Note: the PDK is modified. The flow below ran on IHP SG13G2 with a modified .lib file, in which the cells' delays, pin capacitances and power were randomly rescaled. The results are therefore not those of the original IHP SG13G2. The other PDK files (.lef, .gds, wire RC) are unchanged.

$ cat src/rtl/fp16_pkg.sv
// Shared fp16 definitions for the CNN datapath: widths, constants,
// field view of a half-precision word and packed-bus slice helper.
package fp16_pkg;

    localparam int unsigned FP16_W    = 16;
    localparam logic [15:0] FP16_ZERO = 16'h0000;
    localparam logic [15:0] FP16_ONE  = 16'h3C00;

    typedef struct packed {
        logic       sign;
        logic [4:0] exp;
        logic [9:0] frac;
    } fp16_t;

    // Low bit of requester idx's operand inside a packed NUM_REQ*16 bus.
    function automatic int unsigned fp16_slice_lo(input int unsigned idx);
        return idx * FP16_W;
    endfunction

endpackage

$ cat src/rtl/fadd_share_arb_if.sv
// Request/response bundle between the requesters and the shared-adder arbiter.
interface fadd_share_arb_if #(
    parameter int NUM_REQ = 4,
    parameter int ID_W    = $clog2(NUM_REQ),
    parameter int DATA_W  = 16
);
    logic [NUM_REQ-1:0]        req;
    logic [NUM_REQ*DATA_W-1:0] opA;
    logic [NUM_REQ*DATA_W-1:0] opB;
    logic [NUM_REQ-1:0]        gnt;
    logic                      rsp_valid;
    logic [ID_W-1:0]           rsp_id;
    logic [DATA_W-1:0]         rsp_sum;
    logic                      busy;

    modport master (
        output req, opA, opB,
        input  gnt, rsp_valid, rsp_id, rsp_sum, busy
    );

    modport slave (
        input  req, opA, opB,
        output gnt, rsp_valid, rsp_id, rsp_sum, busy
    );
endinterface

$ cat src/rtl/floatAdd.sv
// Combinational IEEE-754 half-precision adder, round-to-nearest-even,
// full subnormal support; NaN results are the canonical quiet NaN 7E00.
module floatAdd
    import fp16_pkg::*;
(
    input  logic [15:0] floatA,
    input  logic [15:0] floatB,
    output logic [15:0] sum
);

    fp16_t       a, b, big, sml;
    logic        swap, eff_sub, a_nan, b_nan, a_inf, b_inf, rnd_up;
    logic [4:0]  e_big, e_sml, d, lim, lz, sh;
    logic [10:0] m_big, m_sml, mant, mant_f;
    logic [27:0] sh_b;
    logic [13:0] a_al, b_al, norm;
    logic [14:0] raw;
    logic [5:0]  exp_n, exp_f;
    logic [11:0] mr;

    // Align the smaller operand (sticky jammed into LSB), add/sub, normalise, round.
    always_comb begin
        a       = floatA;
        b       = floatB;
        swap    = (b[14:0] > a[14:0]);
        big     = swap ? b : a;
        sml     = swap ? a : b;
        e_big   = (big.exp == 5'd0) ? 5'd1 : big.exp;
        e_sml   = (sml.exp == 5'd0) ? 5'd1 : sml.exp;
        m_big   = {big.exp != 5'd0, big.frac};
        m_sml   = {sml.exp != 5'd0, sml.frac};
        d       = e_big - e_sml;
        sh_b    = {m_sml, 17'b0} >> d;
        a_al    = {m_big, 3'b000};
        b_al    = {sh_b[27:15], sh_b[14] | (|sh_b[13:0])};
        eff_sub = a.sign ^ b.sign;
        raw     = eff_sub ? ({1'b0, a_al} - {1'b0, b_al}) : ({1'b0, a_al} + {1'b0, b_al});

        lz = 5'd14;
        for (int unsigned i = 0; i < 14; i++) begin
            if (raw[i]) lz = 5'(13 - i);
        end
        lim = e_big - 5'd1;
        sh  = (lz > lim) ? lim : lz;

        if (raw[14]) begin
            norm  = {raw[14:2], raw[1] | raw[0]};
            exp_n = {1'b0, e_big} + 6'd1;
        end else begin
            norm  = raw[13:0] << sh;
            exp_n = {1'b0, e_big} - {1'b0, sh};
        end

        mant   = norm[13:3];
        rnd_up = norm[2] & ((|norm[1:0]) | mant[0]);
        mr     = {1'b0, mant} + {11'b0, rnd_up};
        if (mr[11]) begin
            mant_f = mr[11:1];
            exp_f  = exp_n + 6'd1;
        end else begin
            mant_f = mr[10:0];
            exp_f  = exp_n;
        end

        a_nan = (a.exp == 5'h1F) && (a.frac != 10'd0);
        b_nan = (b.exp == 5'h1F) && (b.frac != 10'd0);
        a_inf = (a.exp == 5'h1F) && (a.frac == 10'd0);
        b_inf = (b.exp == 5'h1F) && (b.frac == 10'd0);

        if (a_nan || b_nan || (a_inf && b_inf && eff_sub))
            sum = 16'h7E00;
        else if (a_inf)
            sum = {a.sign, 15'h7C00};
        else if (b_inf)
            sum = {b.sign, 15'h7C00};
        else if (raw == 15'd0)
            sum = {a.sign & b.sign, 15'h0000};
        else if (exp_f >= 6'd31)
            sum = {big.sign, 15'h7C00};
        else
            sum = {big.sign, mant_f[10] ? exp_f[4:0] : 5'd0, mant_f[9:0]};
    end

endmodule

$ cat src/rtl/fadd_share_arb.sv
// Round-robin arbiter sharing one fp16 adder among NUM_REQ requesters;
// the granted sum is registered and returned one cycle later with its ID.
module fadd_share_arb
    import fp16_pkg::*;
#(
    parameter int NUM_REQ = 4,
    parameter int ID_W    = $clog2(NUM_REQ),
    parameter int DATA_W  = FP16_W
) (
    input logic           clk,
    input logic           rst,
    fadd_share_arb_if.slave bus
);

    logic [ID_W-1:0]    ptr_q;
    logic [ID_W-1:0]    cand, gnt_idx;
    logic               gnt_any;
    logic [NUM_REQ-1:0] gnt_vec;
    logic [DATA_W-1:0]  a_sel, b_sel, sum_w;
    logic               rsp_valid_q;
    logic [ID_W-1:0]    rsp_id_q;
    logic [DATA_W-1:0]  rsp_sum_q;

    // Grant the first requester found scanning upward from just past the pointer.
    always_comb begin
        gnt_vec = '0;
        gnt_idx = '0;
        gnt_any = 1'b0;
        cand    = '0;
        for (int unsigned k = 1; k <= NUM_REQ; k++) begin
            cand = ID_W'((32'(ptr_q) + k) % NUM_REQ);
            if (!gnt_any && bus.req[cand]) begin
                gnt_any = 1'b1;
                gnt_idx = cand;
            end
        end
        gnt_vec[gnt_idx] = gnt_any;
    end

    // Operand mux; gnt_idx is 0 when idle, so the idle sum is simply ignored.
    always_comb begin
        a_sel = bus.opA[fp16_slice_lo(32'(gnt_idx)) +: DATA_W];
        b_sel = bus.opB[fp16_slice_lo(32'(gnt_idx)) +: DATA_W];
    end

    floatAdd u_fadd (
        .floatA (a_sel),
        .floatB (b_sel),
        .sum    (sum_w)
    );

    // Pointer advance and response capture; ID/sum hold across idle cycles.
    always_ff @(posedge clk or posedge rst) begin
        if (rst) begin
            ptr_q       <= ID_W'(NUM_REQ - 1);
            rsp_valid_q <= 1'b0;
            rsp_id_q    <= '0;
            rsp_sum_q   <= FP16_ZERO;
        end else begin
            rsp_valid_q <= gnt_any;
            if (gnt_any) begin
                ptr_q     <= gnt_idx;
                rsp_id_q  <= gnt_idx;
                rsp_sum_q <= sum_w;
            end
        end
    end

    assign bus.gnt       = gnt_vec;
    assign bus.rsp_valid = rsp_valid_q;
    assign bus.rsp_id    = rsp_id_q;
    assign bus.rsp_sum   = rsp_sum_q;
    assign bus.busy      = rsp_valid_q;

endmodule

$ cat src/flat_wrapper.sv
// flat-port wrapper written by rule: the top's interface ports become plain ports
module fadd_share_arb_flat import fp16_pkg::*;
#(
    parameter int NUM_REQ = 4,
    parameter int ID_W    = $clog2(NUM_REQ),
    parameter int DATA_W  = FP16_W
)
  (clk, rst, bus_req, bus_opA, bus_opB, bus_gnt, bus_rsp_valid, bus_rsp_id, bus_rsp_sum, bus_busy);
  fadd_share_arb_if #(.NUM_REQ(NUM_REQ), .ID_W(ID_W), .DATA_W(DATA_W)) bus_i ();
  input logic clk;
  input logic rst;
  input wire logic [$bits(bus_i.req)-1:0] bus_req;
  input wire logic [$bits(bus_i.opA)-1:0] bus_opA;
  input wire logic [$bits(bus_i.opB)-1:0] bus_opB;
  output wire logic [$bits(bus_i.gnt)-1:0] bus_gnt;
  output wire logic [$bits(bus_i.rsp_valid)-1:0] bus_rsp_valid;
  output wire logic [$bits(bus_i.rsp_id)-1:0] bus_rsp_id;
  output wire logic [$bits(bus_i.rsp_sum)-1:0] bus_rsp_sum;
  output wire logic [$bits(bus_i.busy)-1:0] bus_busy;
  assign bus_i.req = bus_req;
  assign bus_i.opA = bus_opA;
  assign bus_i.opB = bus_opB;
  assign bus_gnt = bus_i.gnt;
  assign bus_rsp_valid = bus_i.rsp_valid;
  assign bus_rsp_id = bus_i.rsp_id;
  assign bus_rsp_sum = bus_i.rsp_sum;
  assign bus_busy = bus_i.busy;
  fadd_share_arb #(.NUM_REQ(NUM_REQ), .ID_W(ID_W), .DATA_W(DATA_W)) u_core (.clk(clk), .rst(rst), .bus(bus_i));
endmodule
$ cat config.mk
export PLATFORM = ihp-sg13g2
export DESIGN_NAME = fadd_share_arb_flat
export DESIGN_NICKNAME = d
export VERILOG_FILES = /design/src/rtl/fp16_pkg.sv /design/src/rtl/fadd_share_arb_if.sv /design/src/rtl/floatAdd.sv /design/src/rtl/fadd_share_arb.sv /design/src/flat_wrapper.sv
export SDC_FILE = /design/constraint.sdc
export NUM_CORES = 1
export LEC_CHECK = 0
export BUFFER_PORTS_ARGS = -buffer_cell sg13g2_buf_2
export CELL_PAD_IN_SITES_DETAIL_PLACEMENT = 0
export CELL_PAD_IN_SITES_GLOBAL_PLACEMENT = 2
export CORE_ASPECT_RATIO = 0.7
export CORE_MARGIN = 22
export CORE_UTILIZATION = 34
export DETAILED_ROUTE_END_ITERATION = 12
export GPL_ROUTABILITY_DRIVEN = 0
export LIB_FILES = /design/modified/sg13g2_stdcell_typ_1p20V_25C.lib
export PLACE_DENSITY_LB_ADDON = 0.08
export SLEW_MARGIN = 30
export SYNTH_ARGS = -nofsm -noshare
export SYNTH_HDL_FRONTEND = slang
export SYNTH_SLANG_ARGS = --single-unit
$ cat constraint.sdc
create_clock -name clk -period 3.5 [get_ports clk]
set_input_delay 0.175 -clock clk [delete_from_list [all_inputs] [get_ports clk]]
set_output_delay 0.175 -clock clk [all_outputs]
set_load 0.02 [all_outputs]
$ cat ihp-sg13g2_excerpts/config.mk
# Some lines of ihp-sg13g2/config.mk
# A value set with ?= is a default, which the design's own settings replace.
export DONT_USE_CELLS += \
sg13g2_lgcp_1 \
sg13g2_sighold \
sg13g2_slgcp_1 \
sg13g2_dfrbp_2
export IO_PLACER_V ?= Metal2
export IO_PLACER_H ?= Metal3
export MIN_ROUTING_LAYER    ?= Metal2
export MAX_ROUTING_LAYER    ?= Metal5
$ cat ihp-sg13g2_excerpts/tech.lef
# Some lines of ihp-sg13g2/lef/sg13g2_tech.lef
LAYER Metal1
  TYPE ROUTING ;
  DIRECTION HORIZONTAL ;
  PITCH 0.42 ;
  WIDTH 0.16 ;
END Metal1
LAYER Metal2
  TYPE ROUTING ;
  DIRECTION VERTICAL ;
  PITCH 0.48 ;
  WIDTH 0.20 ;
END Metal2
LAYER Metal3
  TYPE ROUTING ;
  DIRECTION HORIZONTAL ;
  PITCH 0.42 ;
  WIDTH 0.20 ;
END Metal3
LAYER Metal4
  TYPE ROUTING ;
  DIRECTION VERTICAL ;
  PITCH 0.48 ;
  WIDTH 0.20 ;
END Metal4
LAYER Metal5
  TYPE ROUTING ;
  DIRECTION HORIZONTAL ;
  PITCH 0.42 ;
  WIDTH 0.20 ;
END Metal5
# Some lines of ihp-sg13g2/lef/sg13g2_stdcell.lef
SITE CoreSite
  CLASS CORE ;
  SIZE 0.48 BY 3.78 ;
END CoreSite
$ cat ihp-sg13g2_excerpts/setRC.tcl
# Some lines of ihp-sg13g2/setRC.tcl
# Resistance in kohm and capacitance in pF, per um of wire. Final timing uses extracted values instead.
set_layer_rc -layer Metal2 -resistance 2.53519E-03 -capacitance 1.69121E-04
set_layer_rc -layer Metal3 -resistance 1.54329E-03 -capacitance 1.82832E-04
set_layer_rc -layer Metal4 -resistance 6.31424E-04 -capacitance 1.66454E-04
set_layer_rc -layer Metal5 -resistance 6.84051E-04 -capacitance 8.57431E-05
set_wire_rc -signal -resistance 2.07259E-03 -capacitance 1.73072E-04
set_wire_rc -clock -resistance 2.48603E-03 -capacitance 1.44812E-04
$ cat ihp-sg13g2_excerpts/modified/cells.lib
/* modified .lib (not the original values) */
/* Excerpt of the modified library that the flow read. Cells: for some kinds of gate, the type with
   the most total area after synthesis of run 1. Some cells of the worst setup path after synthesis
   of run 1 are included. Some of that path's arcs have their delay table, with only the index
   points near the path's slews and loads. Of an arc's conditions, only those that set its delay on
   the path are kept. The other tables are samples, cut to their first index points. Other cells,
   attributes and tables are omitted. */
/* /design/modified/sg13g2_stdcell_typ_1p20V_25C.lib (modified) */
library (sg13g2_stdcell_typ_1p20V_25C) {
  delay_model : table_lookup;
  capacitive_load_unit (1,pf);
  leakage_power_unit : "1pW";
  time_unit : "1ns";
  voltage_unit : "1V";
  input_threshold_pct_fall : 50;
  input_threshold_pct_rise : 50;
  nom_voltage : 1.2;
  output_threshold_pct_fall : 50;
  output_threshold_pct_rise : 50;
  slew_lower_threshold_pct_fall : 20;
  slew_lower_threshold_pct_rise : 20;
  slew_upper_threshold_pct_fall : 80;
  slew_upper_threshold_pct_rise : 80;
  power_lut_template (POWER_7x7ds1) {
    variable_1 : input_transition_time;
    variable_2 : total_output_net_capacitance;
  }
  lu_table_template (TIMING_DELAY_7x7ds1) {
    variable_1 : input_net_transition;
    variable_2 : total_output_net_capacitance;
  }
  power_lut_template (passive_POWER_7x1ds1) {
    variable_1 : input_transition_time;
  }
  cell (sg13g2_a21o_1) {
    area : 12.7008;
    pin (X) {
      direction : "output";
      function : "((A1*A2)+B1)";
      timing () {
        related_pin : "B1";
        timing_sense : positive_unate;
        timing_type : combinational;
        when : "(A1 * !A2)";
        cell_fall (TIMING_DELAY_7x7ds1) {
          index_1 ("0.0186, 0.0966, 0.174");
          index_2 ("0.001, 0.0234, 0.039");
          values ( \
            "0.0712108, 0.122255, 0.150654", \
            "0.0968145, 0.148153, 0.176803", \
            "0.115465, 0.168003, 0.196806" \
          );
        }
      }
    }
    pin (A1) {
      direction : "input";
      capacitance : 0.00271758;
      rise_capacitance : 0.00270998;
      fall_capacitance : 0.00272519;
    }
    pin (A2) {
      direction : "input";
      capacitance : 0.00280734;
      rise_capacitance : 0.00285139;
      fall_capacitance : 0.00276328;
    }
    pin (B1) {
      direction : "input";
      capacitance : 0.00263163;
      rise_capacitance : 0.00269596;
      fall_capacitance : 0.00256731;
    }
  }
  cell (sg13g2_a21oi_1) {
    area : 9.072;
    cell_leakage_power : 211.782;
    pin (Y) {
      direction : "output";
      function : "!((A1*A2)+B1)";
      internal_power () {
        related_pin : "B1";
        rise_power (POWER_7x7ds1) {
          index_1 ("0.0186, 0.0966");
          index_2 ("0.001, 0.0234");
          values ( \
            "0.00231502, 0.00277691", \
            "0.00225366, 0.00252001" \
          );
        }
      }
    }
    pin (A1) {
      direction : "input";
      capacitance : 0.00301392;
      rise_capacitance : 0.00298592;
      fall_capacitance : 0.00304192;
    }
    pin (A2) {
      direction : "input";
      capacitance : 0.00304949;
      rise_capacitance : 0.00309582;
      fall_capacitance : 0.00300316;
    }
    pin (B1) {
      direction : "input";
      capacitance : 0.00287829;
      rise_capacitance : 0.0029488;
      fall_capacitance : 0.00280779;
    }
  }
  cell (sg13g2_and2_1) {
    area : 9.072;
    cell_leakage_power : 169.26;
    pin (X) {
      direction : "output";
      function : "(A*B)";
    }
    pin (A) {
      direction : "input";
      capacitance : 0.00284767;
      rise_capacitance : 0.00284969;
      fall_capacitance : 0.00284563;
    }
    pin (B) {
      direction : "input";
      capacitance : 0.00284045;
      rise_capacitance : 0.00290024;
      fall_capacitance : 0.00278067;
    }
  }
  cell (sg13g2_and2_2) {
    area : 10.8864;
    pin (X) {
      direction : "output";
      function : "(A*B)";
      timing () {
        related_pin : "B";
        timing_sense : positive_unate;
        timing_type : combinational;
        cell_fall (TIMING_DELAY_7x7ds1) {
          index_1 ("0.0186, 0.0966, 0.174");
          index_2 ("0.001, 0.0468");
          values ( \
            "0.0603426, 0.112729", \
            "0.0924583, 0.145547", \
            "0.115205, 0.16994" \
          );
        }
      }
    }
    pin (A) {
      direction : "input";
      capacitance : 0.00284328;
      rise_capacitance : 0.00284776;
      fall_capacitance : 0.00283879;
    }
    pin (B) {
      direction : "input";
      capacitance : 0.00285961;
      rise_capacitance : 0.00292478;
      fall_capacitance : 0.00279443;
    }
  }
  cell (sg13g2_buf_1) {
    area : 7.2576;
    cell_leakage_power : 268.07;
    pin (X) {
      direction : "output";
      function : "A";
    }
    pin (A) {
      direction : "input";
      capacitance : 0.00181071;
      rise_capacitance : 0.00183418;
      fall_capacitance : 0.00178724;
    }
  }
  cell (sg13g2_buf_4) {
    area : 14.5152;
    pin (X) {
      direction : "output";
      function : "A";
      timing () {
        related_pin : "A";
        timing_sense : positive_unate;
        timing_type : combinational;
        cell_fall (TIMING_DELAY_7x7ds1) {
          index_1 ("0.0186, 0.0966");
          index_2 ("0.001, 0.0936, 0.156");
          values ( \
            "0.0355934, 0.0721882, 0.0923736", \
            "0.0569117, 0.0940813, 0.114356" \
          );
        }
      }
    }
    pin (A) {
      direction : "input";
      capacitance : 0.00296172;
      rise_capacitance : 0.00308736;
      fall_capacitance : 0.00283609;
    }
  }
  cell (sg13g2_dfrbpq_1) {
    area : 48.9888;
    cell_leakage_power : 581.988;
    pin (Q) {
      direction : "output";
      function : "IQ";
      timing () {
        related_pin : "CLK";
        timing_sense : non_unate;
        timing_type : rising_edge;
        cell_rise (TIMING_DELAY_7x7ds1) {
          index_1 ("0.0186, 0.0966");
          index_2 ("0.001, 0.0234");
          values ( \
            "0.132865, 0.188323", \
            "0.164801, 0.220747" \
          );
        }
      }
    }
    pin (CLK) {
      direction : "input";
      capacitance : 0.00276968;
      rise_capacitance : 0.00296935;
      fall_capacitance : 0.00253673;
      internal_power () {
        rise_power (passive_POWER_7x1ds1) {
          index_1 ("0.0186, 0.0966");
          values ( \
            "0.00839557, 0.00810198" \
          );
        }
      }
    }
    pin (D) {
      direction : "input";
      capacitance : 0.00141962;
      rise_capacitance : 0.00140953;
      fall_capacitance : 0.00142972;
    }
    pin (RESET_B) {
      direction : "input";
      capacitance : 0.00508666;
      rise_capacitance : 0.00509659;
      fall_capacitance : 0.00507838;
    }
    ff (IQ,IQN) {
      clear : "RESET_B'";
      clocked_on : "CLK";
      next_state : "D";
    }
  }
  cell (sg13g2_inv_1) {
    area : 5.4432;
    cell_leakage_power : 119.076;
    pin (Y) {
      direction : "output";
      function : "!(A)";
      timing () {
        related_pin : "A";
        timing_sense : negative_unate;
        timing_type : combinational;
        cell_rise (TIMING_DELAY_7x7ds1) {
          index_1 ("0.0186, 0.0966, 0.174");
          index_2 ("0.001, 0.0234");
          values ( \
            "0.0164518, 0.0679175", \
            "0.0318667, 0.101903", \
            "0.0395674, 0.128824" \
          );
        }
      }
    }
    pin (A) {
      direction : "input";
      capacitance : 0.00252336;
      rise_capacitance : 0.0025689;
      fall_capacitance : 0.00247782;
    }
  }
  cell (sg13g2_mux2_1) {
    area : 18.144;
    pin (X) {
      direction : "output";
      function : "(!S*A0)+(S*A1)";
      timing () {
        related_pin : "A1";
        timing_sense : positive_unate;
        timing_type : combinational;
        cell_fall (TIMING_DELAY_7x7ds1) {
          index_1 ("0.0186, 0.0966");
          index_2 ("0.001, 0.0234");
          values ( \
            "0.0523765, 0.0927547", \
            "0.0694845, 0.110396" \
          );
        }
      }
    }
    pin (A0) {
      direction : "input";
      capacitance : 0.00325324;
      rise_capacitance : 0.00330292;
      fall_capacitance : 0.00320355;
    }
    pin (A1) {
      direction : "input";
      capacitance : 0.00337499;
      rise_capacitance : 0.00342447;
      fall_capacitance : 0.00332551;
    }
    pin (S) {
      direction : "input";
      capacitance : 0.00590886;
      rise_capacitance : 0.00596301;
      fall_capacitance : 0.00585472;
    }
  }
  cell (sg13g2_mux4_1) {
    area : 38.1024;
    cell_leakage_power : 1111.29;
    pin (X) {
      direction : "output";
      function : "(A0*(!S0*!S1))+(A1*(S0*!S1))+(A2*(!S0*S1))+(A3*(S0*S1))";
      internal_power () {
        related_pin : "S1";
        rise_power (POWER_7x7ds1) {
          index_1 ("0.0186, 0.0966");
          index_2 ("0.001, 0.0234, 0.039");
          values ( \
            "0.00765956, 0.00796774, 0.00801481", \
            "0.00796177, 0.00833504, 0.00835955" \
          );
        }
      }
    }
    pin (A0) {
      direction : "input";
      capacitance : 0.00325541;
      rise_capacitance : 0.00330628;
      fall_capacitance : 0.00320454;
    }
    pin (A1) {
      direction : "input";
      capacitance : 0.0032289;
      rise_capacitance : 0.00327664;
      fall_capacitance : 0.00318116;
    }
    pin (A2) {
      direction : "input";
      capacitance : 0.00325383;
      rise_capacitance : 0.00330268;
      fall_capacitance : 0.00320498;
    }
    pin (A3) {
      direction : "input";
      capacitance : 0.00332609;
      rise_capacitance : 0.00337357;
      fall_capacitance : 0.0032786;
    }
    pin (S0) {
      direction : "input";
      capacitance : 0.00965107;
      rise_capacitance : 0.0115019;
      fall_capacitance : 0.00780027;
    }
    pin (S1) {
      direction : "input";
      capacitance : 0.00587112;
      rise_capacitance : 0.00593576;
      fall_capacitance : 0.00580648;
    }
  }
  cell (sg13g2_nand2_1) {
    area : 7.2576;
    cell_leakage_power : 185.24;
    pin (Y) {
      direction : "output";
      function : "!(A*B)";
    }
    pin (A) {
      direction : "input";
      capacitance : 0.00279935;
      rise_capacitance : 0.00283981;
      fall_capacitance : 0.00275889;
    }
    pin (B) {
      direction : "input";
      capacitance : 0.00288878;
      rise_capacitance : 0.00300315;
      fall_capacitance : 0.00277439;
    }
  }
  cell (sg13g2_nand2b_1) {
    area : 9.072;
    pin (Y) {
      direction : "output";
      function : "!(!A_N*B)";
      timing () {
        related_pin : "A_N";
        timing_sense : positive_unate;
        timing_type : combinational;
        cell_rise (TIMING_DELAY_7x7ds1) {
          index_1 ("0.0186, 0.0966, 0.174");
          index_2 ("0.001, 0.0234");
          values ( \
            "0.0406301, 0.0916991", \
            "0.0666441, 0.118158", \
            "0.0830505, 0.135036" \
          );
        }
      }
    }
    pin (A_N) {
      direction : "input";
      capacitance : 0.00217491;
      rise_capacitance : 0.00220394;
      fall_capacitance : 0.00214589;
    }
    pin (B) {
      direction : "input";
      capacitance : 0.00293461;
      rise_capacitance : 0.0030494;
      fall_capacitance : 0.00281983;
    }
  }
  cell (sg13g2_nor2_1) {
    area : 7.2576;
    cell_leakage_power : 123.556;
    pin (Y) {
      direction : "output";
      function : "!(A+B)";
      timing () {
        related_pin : "A";
        timing_sense : negative_unate;
        timing_type : combinational;
        cell_rise (TIMING_DELAY_7x7ds1) {
          index_1 ("0.0186, 0.0966, 0.174");
          index_2 ("0.001, 0.0234");
          values ( \
            "0.0264272, 0.108938", \
            "0.0413347, 0.128545", \
            "0.0494348, 0.145653" \
          );
        }
      }
    }
    pin (A) {
      direction : "input";
      capacitance : 0.00243254;
      rise_capacitance : 0.00240974;
      fall_capacitance : 0.00245534;
    }
    pin (B) {
      direction : "input";
      capacitance : 0.00233525;
      rise_capacitance : 0.00239422;
      fall_capacitance : 0.00227627;
    }
  }
  cell (sg13g2_o21ai_1) {
    area : 9.072;
    cell_leakage_power : 182.362;
    pin (Y) {
      direction : "output";
      function : "!((A1+A2)*B1)";
      timing () {
        related_pin : "A1";
        timing_sense : negative_unate;
        timing_type : combinational;
        cell_fall (TIMING_DELAY_7x7ds1) {
          index_1 ("0.0186, 0.0966");
          index_2 ("0.001, 0.0234, 0.039");
          values ( \
            "0.0296593, 0.0904858, 0.131901", \
            "0.0468558, 0.112995, 0.15471" \
          );
        }
      }
    }
    pin (A1) {
      direction : "input";
      capacitance : 0.00360756;
      rise_capacitance : 0.00370667;
      fall_capacitance : 0.00350844;
    }
    pin (A2) {
      direction : "input";
      capacitance : 0.00357444;
      rise_capacitance : 0.00377447;
      fall_capacitance : 0.00337442;
    }
    pin (B1) {
      direction : "input";
      capacitance : 0.0034343;
      rise_capacitance : 0.00353059;
      fall_capacitance : 0.00333801;
    }
  }
  cell (sg13g2_or2_1) {
    area : 9.072;
    cell_leakage_power : 188.428;
    pin (X) {
      direction : "output";
      function : "(A+B)";
    }
    pin (A) {
      direction : "input";
      capacitance : 0.00298719;
      rise_capacitance : 0.00297575;
      fall_capacitance : 0.00299861;
    }
    pin (B) {
      direction : "input";
      capacitance : 0.00277952;
      rise_capacitance : 0.00284224;
      fall_capacitance : 0.00271678;
    }
  }
  cell (sg13g2_or4_1) {
    area : 14.5152;
    pin (X) {
      direction : "output";
      function : "(A+B+C+D)";
      timing () {
        related_pin : "B";
        timing_sense : positive_unate;
        timing_type : combinational;
        cell_fall (TIMING_DELAY_7x7ds1) {
          index_1 ("0.0186, 0.0966");
          index_2 ("0.001, 0.0234");
          values ( \
            "0.101542, 0.150224", \
            "0.116397, 0.165167" \
          );
        }
      }
    }
    pin (A) {
      direction : "input";
      capacitance : 0.0031313;
      rise_capacitance : 0.00314723;
      fall_capacitance : 0.00311536;
    }
    pin (B) {
      direction : "input";
      capacitance : 0.00302155;
      rise_capacitance : 0.00306402;
      fall_capacitance : 0.00297909;
    }
    pin (C) {
      direction : "input";
      capacitance : 0.00298191;
      rise_capacitance : 0.0030436;
      fall_capacitance : 0.00292024;
    }
    pin (D) {
      direction : "input";
      capacitance : 0.00288257;
      rise_capacitance : 0.00300875;
      fall_capacitance : 0.00275639;
    }
  }
  cell (sg13g2_xnor2_1) {
    area : 14.5152;
    cell_leakage_power : 262.935;
    pin (Y) {
      direction : "output";
      function : "!(A^B)";
      timing () {
        related_pin : "A";
        timing_sense : positive_unate;
        timing_type : combinational;
        when : "B";
        cell_fall (TIMING_DELAY_7x7ds1) {
          index_1 ("0.0186, 0.0966, 0.174");
          index_2 ("0.001, 0.0234");
          values ( \
            "0.0690572, 0.162911", \
            "0.103532, 0.197583", \
            "0.126269, 0.220784" \
          );
        }
      }
    }
    pin (A) {
      direction : "input";
      capacitance : 0.00556557;
      rise_capacitance : 0.00559843;
      fall_capacitance : 0.00553271;
    }
    pin (B) {
      direction : "input";
      capacitance : 0.00503743;
      rise_capacitance : 0.00505851;
      fall_capacitance : 0.00501634;
    }
  }
}
# results with the modified .lib
## Cells and area after synthesis of run 1, for the excerpt's cell types

Instances and area:

| cell type | number | total area (µm²) |
|---|---|---|
| mux4_1 | 63 | 2400.5 |
| mux2_1 | 74 | 1342.7 |
| dfrbpq_1 | 21 | 1028.8 |
| a21oi_1 | 104 | 943.5 |
| o21ai_1 | 104 | 943.5 |
| nor2_1 | 122 | 885.4 |
| buf_1 | 119 | 863.7 |
| nand2_1 | 116 | 841.9 |
| xnor2_1 | 42 | 609.6 |
| a21o_1 | 42 | 533.4 |
| nand2b_1 | 56 | 508.0 |
| inv_1 | 85 | 462.7 |
| buf_4 | 27 | 391.9 |
| and2_1 | 41 | 372.0 |
| or2_1 | 22 | 199.6 |
| or4_1 | 10 | 145.2 |
| and2_2 | 2 | 21.8 |
| types not in the excerpt (23) | 424 | 5062.6 |
| total | 1474 | 17556.6 |

## Cell delays on the worst setup path before layout of run 1

Ideal clock, no wire load.

| launch | value |
|---|---|
| path type | in2reg |
| input arrival | 0.1750 ns |

Arcs:

| cell type | timing arc | edge in and out | input transition (ns) | fanout | load capacitance (pF) | arc delay (ns) | output arrival (ns) |
|---|---|---|---|---|---|---|---|
| buf_8 | A -> X | fall -> fall | 0.0000 | 4 | 0.0106 | 0.0328 | 0.2078 |
| and2_2 | B -> X | fall -> fall | 0.0108 | 3 | 0.0081 | 0.0652 | 0.2730 |
| a221oi_1 | A2 -> Y | fall -> rise | 0.0231 | 1 | 0.0031 | 0.1098 | 0.3828 |
| buf_4 | A -> X | rise -> rise | 0.0857 | 7 | 0.0483 | 0.0832 | 0.4660 |
| mux2_1 | S -> X | rise -> fall | 0.0374 | 3 | 0.0121 | 0.0968 | 0.5628 |
| xnor2_1 | A -> Y | fall -> fall | 0.0326 | 2 | 0.0061 | 0.0966 | 0.6594 |
| mux2_1 | A1 -> X | fall -> fall | 0.0556 | 1 | 0.0028 | 0.0638 | 0.7232 |
| buf_4 | A -> X | fall -> fall | 0.0192 | 6 | 0.0165 | 0.0419 | 0.7651 |
| or4_1 | B -> X | fall -> fall | 0.0158 | 3 | 0.0102 | 0.1211 | 0.8862 |
| or3_1 | A -> X | fall -> fall | 0.0365 | 3 | 0.0084 | 0.0918 | 0.9779 |
| a21o_1 | B1 -> X | fall -> fall | 0.0283 | 1 | 0.0067 | 0.0875 | 1.0654 |
| buf_8 | A -> X | fall -> fall | 0.0303 | 7 | 0.0241 | 0.0438 | 1.1092 |
| [... 25 more ...] | n/a | n/a | n/a | n/a | n/a | n/a | n/a |
| a21o_1 | A2 -> X | rise -> rise | 0.0246 | 3 | 0.0088 | 0.0885 | 3.1576 |
| and4_1 | B -> X | rise -> rise | 0.0405 | 1 | 0.0018 | 0.1126 | 3.2701 |
| buf_1 | A -> X | rise -> rise | 0.0279 | 4 | 0.0141 | 0.0525 | 3.3226 |
| and3_1 | A -> X | rise -> rise | 0.0382 | 1 | 0.0021 | 0.0824 | 3.4050 |
| buf_2 | A -> X | rise -> rise | 0.0242 | 4 | 0.0139 | 0.0447 | 3.4497 |
| nand3b_1 | B -> Y | rise -> fall | 0.0229 | 1 | 0.0018 | 0.0487 | 3.4984 |
| buf_1 | A -> X | fall -> fall | 0.0348 | 3 | 0.0113 | 0.0484 | 3.5468 |
| a22oi_1 | B1 -> Y | fall -> rise | 0.0255 | 1 | 0.0021 | 0.0525 | 3.5993 |
| buf_2 | A -> X | rise -> rise | 0.0470 | 4 | 0.0112 | 0.0487 | 3.6480 |
| nand2b_1 | A_N -> Y | rise -> rise | 0.0205 | 1 | 0.0031 | 0.0460 | 3.6941 |
| buf_4 | A -> X | rise -> rise | 0.0212 | 9 | 0.0334 | 0.0563 | 3.7503 |
| o21ai_1 | A1 -> Y | rise -> fall | 0.0285 | 1 | 0.0014 | 0.0330 | 3.7833 |

| at the end point | value |
|---|---|
| arrival time | 3.7833 ns |
| required time | 3.4001 ns |
| setup slack | -0.3832 ns |

# results with the modified .lib
==> impl_metrics.yaml, run 1 <==
worst_setup_path:
  worstPathRequired_ns: 3.47
  crit_buf_inv: 18
  path_class: "reg -> reg"
  critPathLaunchType: "flip-flop"
  critPathCaptureType: "flip-flop"
  cpLargestDelayFamily: "compound AO/OA/AOI/OAI gates"
  path_max_fanout: 6
  critPathMaxStageDelay_ns: 0.15
  worstPathArrival_ns: 3.98
  worst_path_max_delay_cell: "dfrbpq_2"
  cp_common_cell: "buf_2"
detailed_routing:
  drtIter0Drc: 728
  num_vias: 13502
  vias_per_cell: 5.71
  dr.pass1.iters: 5
  drcViolationCount: 0
  drtAntennaViolNets: 0
  finalWirelength_mm: 62.8
  wire_per_inst_um: 26.6
clock_network:
  clock_latency_ns: 0.07
  cts_buffers: 5
  cts.sinks: 21
  htreeDepth: 2
  clk_pin_slew_ns: 0.02
  clockBufferDepth: 2
  root_buffer: "buf_8"
  cts_tree: "built"
cells_and_area:
  nNetsFinal: 2498
  drive_above_1_share: 0.186
  area_growth_pct: 40.1
  final_cell_mix: "720 x buf_1, 340 x buf_2, 119 x nor2_1, 110 x nand2_1, 104 x o21ai_1"
  multi_input_area_mm2: 0.0141
  fill_cells: 3363
  final_common_cell: "buf_1"
  layout.cells.non_filler: 2365
  regArea_mm2: 0.00103
  n_antenna_cell: 0
grt:
  grt_start_max_net_pins: 9
  grt_pass1_vias: 14293
  grt_antenna_before_repair: 0
  grt_pass1_wl_mm: 94.1
  grt.overflow.total: 0
  grt_usage: 0.108
status:
  violations: "setup timing"
  status: "finished, violations left"
timing:
  rsz0062_at_grt: "true"
  tightest_slew_ns: 0.317
  tns_ns: -7.50
  fin_ws_ns: -0.511
  hold_viol: 0
  fin_crit_sh: 1.15
  max-slew-margin-rel: 0.874
  drv_fanout: 0
  finalCriticalPeriod_ns: 4.01
  finalSetupViolations: 15
  slew_violations: 0
  clock.fmax_mhz: 249
  finClkSkew_ns: 0.00158
die:
  ios: 158
  start_util: 0.343
  die-area_mm2: 0.0739
  num_rows: 50
  dieHeight_um: 234
  core_mm2: 0.0513
  nWellTaps: 0
  die_w_um: 316
synthesis:
  yosysSeqAreaShare: 0.0586
  ys_seq_elements: 21
  syn_area_mm2: 0.0176
  synthCells: 1474
  syn_area_per_cell_um2: 11.9
  synth_nets: 1608
  synthFlopType: "dfrbpq_1"
  ys_types: 40
  ys_warn_count: 1
job:
  drv_cap: 0
min_path:
  hp-class: "reg -> reg"
placed_design:
  pre_cts_ws_ns: -0.758
  hpwl_mm: 54.7
  place_inst: 2258
  portBuffers: 157
-- cell families after synthesis --
kind of cell              synth area share
DFF                                 0.0586
and+or+nand+nor                      0.311
xor gates and xnor gates            0.0537
buffers and inverters                0.148
AOI/OAI and AO/OA                    0.214
muxes                                0.214
-- worst reg2reg max path, delay by kind of cell, from the launching register on --
family,cells,stage delay (ns)
AOI/OAI and AO/OA,14,1.32
buffers and inverters,18,0.94
DFF,1,0.15
muxes,3,0.31
and+or+nand+nor,15,1.19
-- cell usage after synthesis, types with 2 or more instances --
cell type  instances  area (um^2)
nor2_1           122          885
buf_1            119          864
nand2_1          116          842
a21oi_1          104          943
o21ai_1          104          943
inv_1             85          463
mux2_1            74         1340
mux4_1            63         2400
nand2b_1          56          508
nor3_1            52          472
a221oi_1          51          740
nand3_1           46          417
a21o_1            42          533
xnor2_1           42          610
and2_1            41          372
buf_2             40          363
a22oi_1           37          401
nor2b_1           36          327
buf_4             27          392
nand4_1           26          283
xor2_1            23          334
or2_1             22          200
dfrbpq_1          21         1030
nor4_1            19          207
buf_8             15          354
a21oi_2           13          189
and3_1            13          165
nand3b_1          12          152
or3_1             11          140
or4_1             10          145
and4_1             7          102
inv_2              4         29.0
nor3_2             4         65.3
nor4_2             4         87.1
buf_16             3          136
nand2_2            3         32.7
nor2_2             3         32.7
and2_2             2         21.8
-- final cells by class --
class                           instances  area share
Multi-Input combinational cell       1160       0.573
Timing Repair Buffer                 1087       0.359
Sequential cell                        21      0.0420
Inverter                               89      0.0200
Clock buffer                            8     0.00657
-- through the flow --
stage,hold slack (ns),cell area [um^2],utilization
floorplan,0.256,17600,-
global placement,0.219,23200,0.453
detailed placement,0.219,23200,0.453
CTS,0.222,24000,0.468
global route,0.232,24600,0.480
finish,0.224,24600,0.480
-- registers in the layout, indices dropped and copies added (netlist names) --
| register | count |
|---|---|
| u_core.bus.busy | 1 |
| u_core.bus.rsp_id | 2 |
| u_core.bus.rsp_sum | 16 |
| u_core.ptr_q | 2 |
-- repair_timing --
item                       4_1_cts  5_1_grt
gates resized for setup         40       50
setup endpoints to repair       15       16
pin swaps                       63       62
setup buffers                   56       54
hold buffers                     0        0
hold endpoints to repair         0        0
-- worst paths after layout --
path	start	to	slack [ns]	cells past startpoint
setup / recovery	u_core.ptr_q[0]	u_core.bus.rsp_sum[3]	-0.51	50
hold / removal	u_core.bus.rsp_sum[8]	u_core.bus.rsp_sum[8]	0.22	2
setup reg to reg	u_core.ptr_q[0]	u_core.bus.rsp_sum[3]	-0.51	50
hold reg to reg	u_core.bus.rsp_sum[8]	u_core.bus.rsp_sum[8]	0.22	2
max in group asynchronous	rst	u_core.bus.busy	2.99	4
min in group asynchronous	rst	u_core.bus.rsp_sum[6]	0.38	3
-- metal layers --
metal   routed length (um)  track usage
Metal4                1320     0.000350
Metal2               27600        0.213
Metal3               33600        0.215
Metal5                 271      0.00177
Power of run 1 is left out: the tool's default activity adds up to more than one toggle a clock period on the data nets, which glitch-free logic cannot reach.
==> inputs of run 2 (changes only) <==
--- a/config.mk
+++ b/config.mk
@@ -6,7 +6,7 @@
 export NUM_CORES = 1
 export LEC_CHECK = 0
 export BUFFER_PORTS_ARGS = -buffer_cell sg13g2_buf_2
-export CELL_PAD_IN_SITES_DETAIL_PLACEMENT = 0
+export CELL_PAD_IN_SITES_DETAIL_PLACEMENT = 1
 export CELL_PAD_IN_SITES_GLOBAL_PLACEMENT = 2
 export CORE_ASPECT_RATIO = 0.7
 export CORE_MARGIN = 22
# results with the modified .lib
==> impl_metrics.yaml, run 2 (synthesis gave the netlist of run 1 again) <==
status:
  status: "finished, violations left"
  violations: "setup timing"
detailed_routing:
  wirelength_metal2_mm: 31.9
  vias_per_cell: 5.82
  finalWirelength_mm: 67.8
  wire_per_inst_um: 28.8
  dr.pass1.iters: 4
  wl_metal4_mm: 1.21
  drtIter0Drc: 639
  drtAntennaViolNets: 0
  num_vias: 13710
  drcViolationCount: 0
  wl_metal3_mm: 34.7
placed_design:
  portBuffers: 157
  hpwl_mm: 59.3
  place_inst: 2258
cells_and_area:
  n_antenna_cell: 0
  nNetsFinal: 2489
  final_cell_mix: "714 x buf_1, 335 x buf_2, 119 x nor2_1, 112 x nand2_1, 104 x o21ai_1"
  layout.cells.non_filler: 2356
  drive_above_1_share: 0.186
  largest_reg_flops: 16
  fill_cells: 4182
  final_common_cell: "buf_1"
  area_growth_pct: 40.0
min_path:
  holdPathStages: 2
  min_from: "u_core.bus.rsp_sum[2]"
  hp-class: "reg -> reg"
  hold_path_end: "u_core.bus.rsp_sum[2]"
timing:
  fin_ws_ns: -0.691
  finalCriticalPeriod_ns: 4.19
  drv_fanout: 0
  slew_violations: 0
  hold_viol: 0
  max-slew-margin-rel: 0.854
  finalSetupViolations: 15
  rsz0062_at_grt: "true"
  clock.fmax_mhz: 239
  tightest_slew_ns: 0.366
  fin_crit_sh: 1.20
  finClkSkew_ns: 0.000368
clock_network:
  cts.sinks: 21
  clockBufferDepth: 2
  cts_buffers: 5
  root_buffer: "buf_8"
  cts_tree: "built"
  holdBufCountCts: 0
  clk_pin_slew_ns: 0.01
  clock_latency_ns: 0.07
  htreeDepth: 2
worst_setup_path:
  r2r_end: "u_core.bus.rsp_sum[11]"
  worstPathRequired_ns: 3.47
  critPathMaxStageDelay_ns: 0.23
  path_class: "reg -> reg"
  cp_common_cell: "buf_2"
  critPathLaunchType: "flip-flop"
  worstPathArrival_ns: 4.16
  r2r-start: "u_core.ptr_q[0]"
  critPathCaptureType: "flip-flop"
  reg2reg_slack_ns: -0.69
  r2r.worst_path.cells: 47
  path_max_fanout: 6
  worst_path_max_delay_cell: "a221oi_1"
grt:
  grt_usage: 0.118
  grt.overflow.total: 0
  grt_start_max_net_pins: 9
  grt_pass1_wl_mm: 103
  grt_pass1_vias: 14979
  grt_antenna_before_repair: 0
die:
  die_w_um: 316
  num_rows: 50
  nWellTaps: 0
  die-area_mm2: 0.0739
  dieHeight_um: 234
  start_util: 0.343
  ios: 158
  core_mm2: 0.0513
job:
  drv_cap: 0
-- run 2: area by class of cell --
type / instances / area (um^2) / share of cell area
Multi-Input combinational cell: 1160 / 14100 / 0.574
Timing Repair Buffer: 1078 / 8780 / 0.357
Sequential cell: 21 / 1030 / 0.0419
Inverter: 89 / 492 / 0.0200
Clock buffer: 8 / 161 / 0.00657
-- run 2: worst max path at each step --
stage                     from                     end  slack (ns)  cells after the start
2_1_floorplan       bus_req[1]   u_core.bus.rsp_sum[0]       -0.28                     47
3_3_place_gp        bus_req[1]  u_core.bus.rsp_sum[12]       -0.63                     44
3_5_place_dp        bus_req[1]  u_core.bus.rsp_sum[13]       -0.84                     47
4_1_cts        u_core.ptr_q[0]  u_core.bus.rsp_sum[13]       -0.51                     43
5_1_grt        u_core.ptr_q[0]   u_core.bus.rsp_sum[4]       -0.92                     51
6_report       u_core.ptr_q[0]  u_core.bus.rsp_sum[11]       -0.69                     47
-- run 2: metrics by stage --
| stage | TNS [ns] | area, um^2 | hold slack (ns) | setup slack, ns | util |
|---|---|---|---|---|---|
| floorplan | -3.82 | 17600 | 0.256 | -0.277 | - |
| global placement | -8.58 | 23200 | 0.219 | -0.632 | 0.453 |
| detailed placement | -11.80 | 23200 | 0.220 | -0.840 | 0.453 |
| CTS | -7.48 | 24300 | 0.224 | -0.513 | 0.475 |
| global route | -13.67 | 24600 | 0.239 | -0.924 | 0.479 |
| finish | -10.05 | 24600 | 0.225 | -0.691 | 0.479 |
-- run 2: metal layers --
layer   track usage  vias up  part of all wire
Metal4      0.00157        2             0.018
Metal2        0.254     6454              0.47
Metal3        0.220      213              0.51
Metal5            0        -           0.00030
Metal1            -     7041                 -
-- run 2: worst max-delay path, delay by kind of cell, from the launching register on --
family                 cells  cell delay (ns)
AOI/OAI and AO/OA         18             1.95
and+or+nand+nor           11             0.79
buffers and inverters     15             0.85
DFF                        1             0.15
muxes                      3             0.32
-- run 2: repair_timing --
action | in CTS | in global routing
endpoints found under the hold margin | 0 | 0
setup buffers | 75 | 23
gates cloned | 0 | 0
endpoints found under the setup margin | 15 | 16
pin swaps | 77 | 42
resized for setup | 79 | 18
Power of run 2 is left out for the same reason.
==> inputs of run 3 (changes only) <==
--- a/config.mk
+++ b/config.mk
@@ -10,11 +10,11 @@
 export CELL_PAD_IN_SITES_GLOBAL_PLACEMENT = 2
 export CORE_ASPECT_RATIO = 0.7
 export CORE_MARGIN = 22
-export CORE_UTILIZATION = 34
+export CORE_UTILIZATION = 40
 export DETAILED_ROUTE_END_ITERATION = 12
 export GPL_ROUTABILITY_DRIVEN = 0
 export LIB_FILES = /design/modified/sg13g2_stdcell_typ_1p20V_25C.lib
-export PLACE_DENSITY_LB_ADDON = 0.08
+export PLACE_DENSITY = 0.88
 export SLEW_MARGIN = 30
 export SYNTH_ARGS = -nofsm -noshare
 export SYNTH_HDL_FRONTEND = slang
==> constraint.sdc (replaced) <==
create_clock -name clk -period 5.2 [get_ports clk]
set_input_delay 0.26 -clock clk [delete_from_list [all_inputs] [get_ports clk]]
set_output_delay 0.26 -clock clk [all_outputs]
set_load 0.02 [all_outputs]
# results with the modified .lib
==> impl_metrics.yaml, run 3 (synthesis gave the netlist of run 1 again) <==
status:
  status: "completed"
placed_design:
  pre_cts_ws_ns: 0.0760
  portBuffers: 157
  hpwl_mm: 48.0
  place_inst: 1561
  place_area_mm2: 0.0179
clock_network:
  root_buffer: "buf_8"
  htreeDepth: 2
  cts_tree: "built"
  cts.sinks: 21
  clock_latency_ns: 0.08
  clk_pin_slew_ns: 0.02
  clockBufferDepth: 2
  cts_buffers: 5
cells_and_area:
  area_growth_pct: 4.11
  largest_reg_flops: 16
  multi_input_area_mm2: 0.0139
  nNetsFinal: 1732
  fill_cells: 3396
  final_cell_area_mm2: 0.0183
  layout.cells.non_filler: 1599
  regArea_mm2: 0.00103
  drive_above_1_share: 0.140
  final_common_cell: "buf_2"
  final_cell_mix: "177 x buf_2, 144 x buf_1, 122 x nor2_1, 115 x nand2_1, 104 x o21ai_1"
  n_antenna_cell: 0
worst_setup_path:
  startpoint: "bus_req[1]"
  crit_buf_inv: 12
  critPathMaxStageDelay_ns: 0.18
  r2r-start: "u_core.ptr_q[0]"
  critPathCaptureType: "flip-flop"
  cpLargestDelayFamily: "compound AO/OA/AOI/OAI gates"
  path_class: "in -> reg"
  crit_end: "u_core.bus.rsp_sum[2]"
  r2r.worst_path.cells: 43
  worstPathRequired_ns: 5.17
  path_max_fanout: 8
  critPathLaunchType: "input port"
  cp_common_cell: "buf_1"
  reg2reg_slack_ns: 0.32
  r2r_end: "u_core.bus.rsp_sum[2]"
  worstPathArrival_ns: 4.89
  worst_path_max_delay_cell: "a221oi_1"
  cp.depth: 44
job:
  drv_cap: 0
die:
  die_w_um: 294
  dieHeight_um: 219
  nWellTaps: 0
  core_mm2: 0.0435
  num_rows: 46
  start_util: 0.404
  die-area_mm2: 0.0646
  ios: 158
detailed_routing:
  wirelength_metal2_mm: 24.8
  drtIter0Drc: 535
  num_vias: 11177
  wl_metal3_mm: 29.5
  dr.pass1.iters: 4
  drcViolationCount: 0
  vias_per_cell: 6.99
  finalWirelength_mm: 55.5
  drtAntennaViolNets: 0
  wire_per_inst_um: 34.7
  wl_metal4_um: 885
timing:
  max-slew-margin-rel: 0.870
  slew_violations: 0
  finalSetupViolations: 0
  clock.fmax_mhz: 203
  tightest_slew_ns: 0.326
  finClkSkew_ns: 0.00170
  hold_ws_ns: 0.223
  hold_viol: 0
  finalCriticalPeriod_ns: 4.92
  fin_ws_ns: 0.280
  drv_fanout: 0
  fin_crit_sh: 0.946
grt:
  grt_pass1_wl_mm: 84.0
  grt.overflow.total: 0
  grt_pass1_vias: 12078
  grt_usage: 0.109
  grt_start_max_net_pins: 9
  grt_antenna_before_repair: 0
min_path:
  hp-class: "reg -> reg"
  min_from: "u_core.bus.rsp_sum[0]"
## run 3: cell count changes in the layout (fill, tap and decap cells not counted), moves of 9 or more
cell	before	now
a21oi_1	94	103
a21oi_2	23	14
buf_1	714	144
buf_2	335	177
buf_4	17	3
buf_8	20	5
## run 3: worst min-delay path, cell delays in order (launching register included)
cell and delay, ns:
dfrbpq_1 0.14, nand2_1 0.03, o21ai_1 0.02
## run 3: cell type report
type / count / area share
timing repair buffer: 321 / 0.145
multi-input combinational: 1160 / 0.763
sequential: 21 / 0.0563
inverter: 89 / 0.0269
clock buffer: 8 / 0.00883
## run 3: worst min-delay path by stage
stage | cells after the start | slack (ns) | end
3_5_place_dp | 2 | 0.22 | u_core.bus.rsp_sum[7]
5_1_grt | 2 | 0.23 | u_core.bus.rsp_sum[0]
4_1_cts | 2 | 0.22 | u_core.bus.rsp_sum[7]
6_report | 2 | 0.22 | u_core.bus.rsp_sum[0]
2_1_floorplan | 2 | 0.26 | u_core.bus.rsp_sum[1]
3_3_place_gp | 2 | 0.22 | u_core.bus.rsp_sum[2]
## run 3: metal layers
metal | part of all wire | GRT usage
Metal4 | 0.016 | 0.000872
Metal5 | 0.0048 | 0.00177
Metal2 | 0.45 | 0.223
Metal3 | 0.53 | 0.212
## run 3: what timing repair did
item | in CTS | in global routing
setup buffers | 0 | 30
hold buffers | 0 | 0
resized for setup | 0 | 10
setup endpoints to repair | 0 | 15
## run 3: metrics by stage
step | util | setup TNS, ns
finish | 0.420 | 0
global route | 0.420 | -0.198
CTS | 0.414 | 0
detailed placement | 0.411 | 0
global placement | 0.411 | 0
floorplan | - | 0
Power of run 3 is left out for the same reason.
